<file path="src/rtl/read_write_enable_width_downsizer.sv">
// read_write_enable_width_downsizer
//
// Reader on the read port of an upstream first-word-fall-through buffer that
// holds wide words of WIDTH*RATIO bits. Each wide word is split into RATIO
// narrow words of WIDTH bits, least significant slice first. The narrow words
// are presented on a downstream read_enable/empty port at one word per cycle.
//
// Ports
//   clock                 system clock, rising edge
//   resetn                asynchronous active-low reset
//   upstream_empty        upstream has no word; upstream_read_data invalid
//   upstream_read_enable  pops the upstream head word on the rising edge
//   upstream_read_data    upstream head wide word (first-word fall-through)
//   read_enable           downstream pops the current narrow word
//   read_data             current narrow word, valid when empty is low
//   empty                 no narrow word available
module read_write_enable_width_downsizer #(
  parameter  int WIDTH       = 8,
  parameter  int RATIO       = 4,
  localparam int INDEX_WIDTH = (RATIO > 1) ? $clog2(RATIO) : 1
) (
  input  logic                   clock,
  input  logic                   resetn,
  input  logic                   upstream_empty,
  output logic                   upstream_read_enable,
  input  logic [WIDTH*RATIO-1:0] upstream_read_data,
  input  logic                   read_enable,
  output logic [WIDTH-1:0]       read_data,
  output logic                   empty
);

  localparam logic [INDEX_WIDTH-1:0] LAST_INDEX = INDEX_WIDTH'(RATIO - 1);

  // Held wide word, viewed as RATIO slices so the index selects a slice.
  logic [RATIO-1:0][WIDTH-1:0] buffer_data;
  logic                        buffer_valid;
  logic [INDEX_WIDTH-1:0]      index;

  logic pop;
  logic last;

  assign last  = buffer_valid && (index == LAST_INDEX);
  assign pop   = read_enable && buffer_valid;
  assign empty = !buffer_valid;

  // Refill when the buffer is empty, or when the final slice leaves this
  // cycle so the next word lands on the same edge with no bubble. Gated by
  // resetn so upstream is never popped while reset is held.
  assign upstream_read_enable = resetn && !upstream_empty
                                && (!buffer_valid || (pop && last));

  // A single-slice word needs no index mux; when empty the stale slice shows.
  generate
    if (RATIO == 1) begin : g_single
      assign read_data = buffer_data[0];
    end else begin : g_multi
      assign read_data = buffer_data[index];
    end
  endgenerate

  always_ff @(posedge clock or negedge resetn) begin
    if (!resetn) begin
      buffer_data  <= '0;
      buffer_valid <= 1'b0;
      index        <= '0;
    end else if (upstream_read_enable) begin
      buffer_data  <= upstream_read_data;
      buffer_valid <= 1'b1;
      index        <= '0;
    end else if (pop && last) begin
      buffer_valid <= 1'b0;
      index        <= '0;
    end else if (pop) begin
      // Not last, so index+1 stays within RATIO-1.
      index <= index + INDEX_WIDTH'(1);
    end
  end

endmodule

</file>
<file path="config.mk">
export PLATFORM = ihp-sg13g2
export DESIGN_NAME = read_write_enable_width_downsizer
export DESIGN_NICKNAME = d
export VERILOG_FILES = /design/src/rtl/read_write_enable_width_downsizer.sv
export SDC_FILE = /design/constraint.sdc
export NUM_CORES = 1
export LEC_CHECK = 0
export BUFFER_PORTS_ARGS = -buffer_cell sg13g2_buf_2
export CAP_MARGIN = 10
export CORE_UTILIZATION = 45
export CTS_CLUSTER_DIAMETER = 50
export CTS_CLUSTER_SIZE = 7
export DETAILED_ROUTE_END_ITERATION = 6
export PLACE_DENSITY = 0.79
export SLEW_MARGIN = 25
export SYNTH_ARGS = -nofsm -noshare
export SYNTH_HDL_FRONTEND = slang
export SYNTH_SLANG_ARGS = --single-unit
</file>
<file path="constraint.sdc">
create_clock -name clock -period 1 [get_ports clock]
set_input_delay 0.15 -clock clock [delete_from_list [all_inputs] [get_ports clock]]
set_output_delay 0.15 -clock clock [all_outputs]
set_load 0.01 [all_outputs]
</file>
==> results of run 1 <==
==> cell usage after synthesis <==
master and instances:
inv_1 1, nand3_1 3, nand2_1 3, buf_1 1, xnor2_1 1, o21ai_1 2, buf_8 3, a21oi_2 1
mux4_1 8, mux2_1 32, dfrbpq_1 35, nand2b_1 1, buf_2 1, xor2_1 1
==> layer usage <==
| metal | global-route usage (%) | up-vias | part of all wire, % |
|---|---|---|---|
| Metal5 | 0 | - | 0 |
| Metal4 | 0 | 0 | 1.0 |
| Metal3 | 10.1 | 19 | 47 |
| Metal2 | 13.5 | 481 | 52 |
| Metal1 | - | 560 | - |
==> worst max-delay path, cell delays in order (launching register included) <==
cell      delay [ns]
dfrbpq_2        0.20
nand3_1         0.10
buf_1           0.10
a21oi_2         0.09
buf_8           0.10
buf_8           0.07
buf_16          0.08
buf_1           0.08
mux2_1          0.16
==> power by group <==
group / total (W) / internal, W / switching (W)
logic: 0.00212 / 0.00145 / 0.000672
registers: 0.00311 / 0.00285 / 0.000261
clock network: 0.000666 / 0.000344 / 0.000322
==> metrics by stage <==
step / setup WS [ns] / power (W) / hold slack, ns / instance area, um^2
after floorplan: 0.0958 / 0.00414 / 0.247 / 2810
after global placement: 0.0647 / 0.00470 / 0.300 / 3350
after detailed placement: 0.0219 / 0.00476 / 0.305 / 3350
after CTS: -0.0285 / 0.00560 / 0.109 / 3690
after global routing: -0.135 / 0.00616 / 0.0960 / 4020
final: -0.0799 / 0.00590 / 0.118 / 4020
==> state kept, by name (all words and copies together), names as in the netlist <==
signal,cells
index,2
buffer_valid,1
buffer_data,32
==> kinds of logic after synthesis <==
family / Yosys count
AND/OR/NAND/NOR: 7
AO/OA/AOI/OAI: 3
multiplexers: 40
buffers and inverters: 6
flip-flops: 35
XOR/XNOR: 2
==> cell type report <==
cell class | instances | area [um^2]
fillers | 262 | 1930
flip-flops and latches | 35 | 1720
repair buffers | 80 | 1130
multi-input cells | 52 | 1010
clock buffers | 9 | 131
clock inverters | 5 | 27.2
inverters | 1 | 5.44
==> timing repair <==
item | in CTS | in global routing
setup buffers | 13 | 6
endpoints found under the setup margin | 9 | 40
pin swaps | 2 | 0
resized for setup | 13 | 15
==> final timing paths <==
check	to	cells after the start
setup / recovery	buffer_data[26]	8
hold / removal	buffer_data[7]	2
setup reg to reg	buffer_data[26]	8
hold reg to reg	buffer_data[30]	1
max in group asynchronous	index[0]	3
min in group asynchronous	buffer_data[1]	2
==> flow_summary.toml, run 1 <==
[critical_path]
start_kind = "flip-flop"
r2r_slack_ns = -0.08
cp-end-kind = "flip-flop"
critPathArrivalTime_ns = 1.18
worstSetupStartpoint = "index[0]"
worstPathRequired_ns = 1.10
crit_type = "reg2reg"
cp_max_fo = 7
r2r_start = "index[0]"

[hold_path]
min-delay-start = "upstream_read_data[7]"
min_path_type = "in2reg"

[clocking]
clockRootBuffer = "buf_4"
cts.sinks = 35
htree_num_levels = 3
insertion_delay_ns = 0.22
ctsHoldBuffers = 0
cts_made_buffers = 9
clkTransAtPathRegs_ns = 0.04
cts_max_path_buffers = 2
tritoncts = "done"

[pwr]
peakVddDrop_v = 0.00884
p_leak_nw = 162
powerDensity_mw_per_mm2 = 1470

[layout]
drive_gt1_share_pct = 40.1
final_cell_mix = "buf_2 (45), dfrbpq_1 (33), mux2_1 (32)"
final_util_pct = 67.5
fin_cells = 182
fin_nets = 215
layout_commonest_cell = "buf_2"
diodes = 0
area_delta_synth_final_pct = 42.9

[yosys]
synth_cell_types = 14
syn_avg_cell_area_um2 = 30.2
synth_compound_area_share_pct = 1.16
ys_seq_area_share_pct = 61.0
synth_comb_area_leader = "multiplexers"
syn-num-nets = 129
syn_inst = 93
synthSimpleGateAreaFrac_pct = 2.06
yosysTopAreaCellShare_pct = 61.0
syn_area_mm2 = 0.00281
yosys.area.top_type = "dfrbpq_1"
yosys_warnings = 1
synthMuxAreaShare_pct = 31.5
synth_xor_area_share_pct = 1.03
synth.top_cells.by_area = "dfrbpq_1 (61%), mux2_1 (21%), mux4_1 (11%)"
synth_seq_cells = 35

[routing]
drc = 0
metal4_length_um = 57
firstDrtPassIters = 4
drt_iter0_drc = 45
num_vias = 1060
antenna_left = 0
wl_metal3_um = 2640
routedWlPerCell_um = 30.9
wl_metal2_um = 2920
wl_um = 5620
vias_per_cell = 5.82

[die]
die_x_um = 114
die_h_um = 114
start_util_pct = 47.3
taps = 0
pin_count = 46
die-area_mm2 = 0.0130
core-area_mm2 = 0.00595
row_count = 20

[sta]
rsz0062_at_grt = "yes"
tns_ns = -2.24
slew_headroom_pct = 89.6
drv_fanout = 0
tightest_slew_ns = 0.260
max_freq_ghz = 0.926
slew_violations = 0
min_period_ns = 1.08
skew_ns = 0.00274
finalCritPeriodShare_pct = 108
setup_violations = 42
setup_slack_ns = -0.0799
final_hold_viol_count = 0

[global_route]
grt_max_degree = 9
grtUsageTotal_pct = 5.81
grt_pass1_vias = 1189
grt-ovfl-total = 0
grt_pass1_wl_um = 7880
antenna_found_initial = 0

[outcome]
violations = "negative setup slack"
outcome = "finished with violations"

[place]
dp.cells = 150
dp_hpwl_um = 4010
place.port_buffers = 45
gp_congestion = 0.553

[flow_run]
drv_cap = 0
(Power assumes the default switching activity.)
==> inputs of run 2 (changes only) <==
--- a/config.mk
+++ b/config.mk
@@ -7,12 +7,12 @@
 export LEC_CHECK = 0
 export BUFFER_PORTS_ARGS = -buffer_cell sg13g2_buf_2
 export CAP_MARGIN = 10
-export CORE_UTILIZATION = 45
+export CORE_UTILIZATION = 40
 export CTS_CLUSTER_DIAMETER = 50
 export CTS_CLUSTER_SIZE = 7
 export DETAILED_ROUTE_END_ITERATION = 6
-export PLACE_DENSITY = 0.79
-export SLEW_MARGIN = 25
+export PLACE_DENSITY = 0.72
+export SETUP_SLACK_MARGIN = 0.5
 export SYNTH_ARGS = -nofsm -noshare
 export SYNTH_HDL_FRONTEND = slang
 export SYNTH_SLANG_ARGS = --single-unit
==> flow_summary.toml, run 2 (synthesis results as in run 1) <==
[outcome]
outcome = "finished with violations"
violations = "negative setup slack"

[routing]
wl_um = 5040
routedWlPerCell_um = 29.6
drt_iter0_drc = 28
drc = 0
antenna_left = 0
vias_per_cell = 5.85
firstDrtPassIters = 2
num_vias = 995

[sta]
setup_violations = 10
min_period_ns = 1.01
rsz0062_at_grt = "yes"
setup_slack_ns = -0.00952
slew_headroom_pct = 95.5
skew_ns = 0.00156
final_hold_viol_count = 0
slew_violations = 0
drv_fanout = 0
finalCritPeriodShare_pct = 101
tightest_slew_ns = 0.112
max_freq_ghz = 0.991

[critical_path]
reg2regPathDepth = 5
critPathArrivalTime_ns = 0.86
worstPathRequired_ns = 0.85
r2r_start = "index[0]"
cp_max_fo = 7
r2r-end = "buffer_data[16]"
crit_type = "reg2out"
start_kind = "flip-flop"
r2r_slack_ns = 0
cp-end-kind = "output pin"

[hold_path]
hold_end = "buffer_data[6]"
min_path_type = "in2reg"
min-delay-start = "upstream_read_data[6]"
worstHoldPathCells = 2

[global_route]
grt_pass1_vias = 1159
grt-ovfl-total = 0
grtUsageTotal_pct = 5.12
antenna_found_initial = 0
grt_pass1_wl_um = 7560
grt_max_degree = 9

[pwr]
p_sw_w = 0.00117
p_int_w = 0.00446
swShare_pct = 20.8
powerDensity_mw_per_mm2 = 1510
power_frac_clock_pct = 11.9
p_leak_nw = 212
pwr-share-comb_pct = 33.0
peakVddDrop_v = 0.00696
seqPwrFrac_pct = 55.1

[layout]
final_cell_mix = "buf_2 (46), mux2_1 (32), dfrbpq_1 (32)"
final_util_pct = 56.4
drive_gt1_share_pct = 45.9
top_regs = "buffer_data x32, index x2, buffer_valid x1"
largest-register = "buffer_data"
diodes = 0
area_delta_synth_final_pct = 33.0
fin_nets = 203
fin_area_mm2 = 0.00374
fillers = 349
layout_commonest_cell = "buf_2"
largest_reg_flops = 32

[place]
pre_cts_ws_ns = -0.0309
dp_hpwl_um = 3870
place.port_buffers = 45
postPlaceCellArea_mm2 = 0.00326
gp_congestion = 0.534

[die]
pin_count = 46
taps = 0
row_count = 21
die_h_um = 119
die_x_um = 119
die-area_mm2 = 0.0141
start_util_pct = 42.4
core-area_mm2 = 0.00663

[clocking]
cts_max_path_buffers = 2
ctsHoldBuffers = 0
clkTransAtPathRegs_ns = 0.04
insertion_delay_ns = 0.22
tritoncts = "done"
htree_num_levels = 3
cts.sinks = 35
cts_made_buffers = 9
clockRootBuffer = "buf_4"

[flow_run]
drv_cap = 0
[run 2: cell types whose count changed in the layout (fill, tap and decap cells not counted), moves of 4 or more]
cell / delta
buf_16: -8
buf_1: -14
buf_4: +5
buf_8: +4
[run 2: area by class of cell]
class	instances	area (um^2)	area share, %
Inverter	1	10.9	0.291
Clock inverter	5	27.2	0.727
Sequential cell	35	1720	46.0
Multi-Input combinational cell	52	1010	27.0
Clock buffer	9	131	3.49
Timing Repair Buffer	68	844	22.6
[run 2: worst max-delay path, stage by stage (launching register included)]
cell and delay [ns]:
dfrbpq_2 0.21, buf_8 0.10, mux4_1 0.23, buf_2 0.10
[run 2: how the worst max path moves through the flow]
stage / endpoint / cells after the start / start / slack (ns)
after global placement: buffer_data[18] / 4 / resetn / 0.03
after global routing: buffer_data[16] / 5 / index[0] / -0.07
final: read_data[4] / 3 / index[0] / -0.01
after CTS: read_data[0] / 3 / index[0] / -0.03
after detailed placement: buffer_data[8] / 5 / read_enable / -0.03
after floorplan: buffer_data[0] / 4 / index[0] / 0.11
[run 2: per-stage QoR]
stage | total power (W) | hold slack [ns] | instances | TNS, ns
2_1_floorplan | 0.00414 | 0.247 | 93 | 0
3_3_place_gp | 0.00463 | 0.305 | 149 | 0
3_5_place_dp | 0.00468 | 0.306 | 149 | -0.270
4_1_cts | 0.00561 | 0.104 | 166 | -0.504
5_1_grt | 0.00589 | 0.0947 | 170 | -1.68
6_report | 0.00563 | 0.116 | 170 | -0.0350
[run 2: timing repair]
action / in CTS / in global routing
endpoints found under the setup margin: 61 / 45
endpoints found under the hold margin: 0 / 0
gates cloned: 0 / 0
pin swaps: 4 / 4
resized for setup: 36 / 5
setup buffers: 3 / 4
[run 2: layer usage]
metal   wire length [um]  track usage [%]  part of all wire (%)
Metal5                 0                0                     0
Metal4                25                0                  0.50
Metal3              2320             8.39                    46
Metal2              2690             12.6                    53
[run 2: power by group through the flow]
stage	Sequential, W	Combinational (W)	Clock (W)
finish	0.00310	0.00186	0.000669
global route	0.00316	0.00198	0.000745
CTS	0.00311	0.00182	0.000693
detailed placement	0.00310	0.00157	0
global placement	0.00308	0.00155	0
floorplan	0.00301	0.00113	0
==> inputs of run 3 (changes only) <==
==> constraint.sdc (replaced) <==
create_clock -name clock -period 1.3 [get_ports clock]
set_input_delay 0.195 -clock clock [delete_from_list [all_inputs] [get_ports clock]]
set_output_delay 0.195 -clock clock [all_outputs]
set_load 0.01 [all_outputs]
==> flow_summary.toml, run 3 (synthesis results as in run 1) <==
[outcome]
outcome = "completed"

[sta]
finalCritPeriodShare_pct = 86.0
slew_headroom_pct = 90.8
tns_ns = 0
skew_ns = 0.00709
min_period_ns = 1.12
drv_fanout = 0
max_freq_ghz = 0.894
rsz0062_at_grt = "yes"
setup_violations = 0
final_hold_viol_count = 0
slew_violations = 0
tightest_slew_ns = 0.231
setup_slack_ns = 0.182

[layout]
top_regs = "buffer_data x32, index x2, buffer_valid x1"
final_util_pct = 55.6
fin_nets = 211
drive_gt1_share_pct = 40.4
largest_reg_flops = 32
layout_commonest_cell = "buf_2"
final_cell_mix = "buf_2 (47), dfrbpq_1 (33), mux2_1 (32)"
diodes = 0
largest-register = "buffer_data"
fin_cells = 178
area_delta_synth_final_pct = 31.1

[routing]
vias_per_cell = 5.63
num_vias = 1003
antenna_left = 0
drc = 0
firstDrtPassIters = 4
wl_um = 5260
routedWlPerCell_um = 29.6
drt_iter0_drc = 38

[critical_path]
start_kind = "flip-flop"
crit_type = "reg2out"
worstPathRequired_ns = 1.11
critPathArrivalTime_ns = 0.92
cp_max_fo = 5
cp_cell_sequence = "nand3_1 > buf_1 > a21oi_2 > buf_8 > buf_8"
cp-end-kind = "output pin"
crit_path_max_incr_delay_ns = 0.22
cp_slowest_cell = "dfrbpq_2"
cp_common_cell = "buf_8"

[global_route]
grt_pass1_wl_um = 7960
grt_max_degree = 9
grt-ovfl-total = 0
use_metal2_pct = 13.9
top_usage_layer = "Metal2"
use_metal4_pct = 0
antenna_found_initial = 0
grtUsageTotal_pct = 5.48
grt_use_metal3_pct = 8.67
grt_pass1_vias = 1161

[flow_run]
drv_cap = 0

[clocking]
clkTransAtPathRegs_ns = 0.04
clockRootBuffer = "buf_4"
cts_made_buffers = 9
cts.sinks = 35
insertion_delay_ns = 0.22
cts_max_path_buffers = 2
tritoncts = "done"
htree_num_levels = 3

[place]
pre_cts_ws_ns = 0.128
place.port_buffers = 45
gp_congestion = 0.536
dp_hpwl_um = 3800
dp.cells = 144

[die]
die-area_mm2 = 0.0141
row_count = 21
die_h_um = 119
pin_count = 46
start_util_pct = 42.4
die_x_um = 119
core-area_mm2 = 0.00663
taps = 0

[hold_path]
min_path_type = "in2reg"

[pwr]
report.power.total_w = 0.00426
powerDensity_mw_per_mm2 = 1160
p_leak_nw = 211
peakVddDrop_v = 0.00687
==> run 3: path summary, 6_finish.rpt <==
path | from | endpoint | slack (ns) | depth (start not counted)
min reg2reg | buffer_data[15] | buffer_data[15] | 0.32 | 1
max reg2reg | index[0] | buffer_data[6] | 0.21 | 7
max in group asynchronous | resetn | buffer_data[3] | 0.56 | 3
max | index[0] | upstream_read_enable | 0.18 | 5
min | upstream_read_data[8] | buffer_data[8] | 0.16 | 2
min in group asynchronous | resetn | buffer_data[16] | 0.20 | 1
==> run 3: per-stage QoR <==
step | area, um^2 | hold WS (ns)
after floorplan | 2820 | 0.281
after global placement | 3220 | 0.294
after detailed placement | 3220 | 0.307
after CTS | 3610 | 0.147
after global routing | 3690 | 0.135
final | 3690 | 0.156
==> run 3: final cells by class <==
| cell class | count | area (um^2) |
|---|---|---|
| Fill cell | 347 | 2940 |
| Sequential cell | 35 | 1720 |
| Multi-Input combinational cell | 52 | 1010 |
| Timing Repair Buffer | 76 | 791 |
| Clock buffer | 9 | 131 |
| Clock inverter | 5 | 27.2 |
| Inverter | 1 | 7.26 |
==> run 3: power by group <==
part	total (W)	switching, W	internal (W)
combinational	0.00136	0.000456	0.000907
sequential	0.00238	0.000190	0.00219
clock	0.000519	0.000254	0.000265
total	0.00426	0.000899	0.00336
==> run 3: critical path, delay by kind of cell, from the launching register on <==
family,cells,cell delay (ns)
AO/OA/AOI/OAI,1,0.10
flip-flops,1,0.22
AND/OR/NAND/NOR,1,0.10
buffers and inverters,3,0.29
==> run 3: repair_timing <==
item / 4_1_cts / 5_1_grt
gates resized for setup: 21 / 6
pin swaps: 2 / 1
setup buffers: 14 / 6
hold buffers: 0 / 0
setup endpoints to repair: 43 / 44
==> run 3: metal layers <==
metal   up-vias  wire length, um  part of all wire [%]
Metal5        -                0                     0
Metal4        0               56                   1.1
Metal3        6             2350                    45
Metal2      448             2850                    54
Metal1      549                -                     -
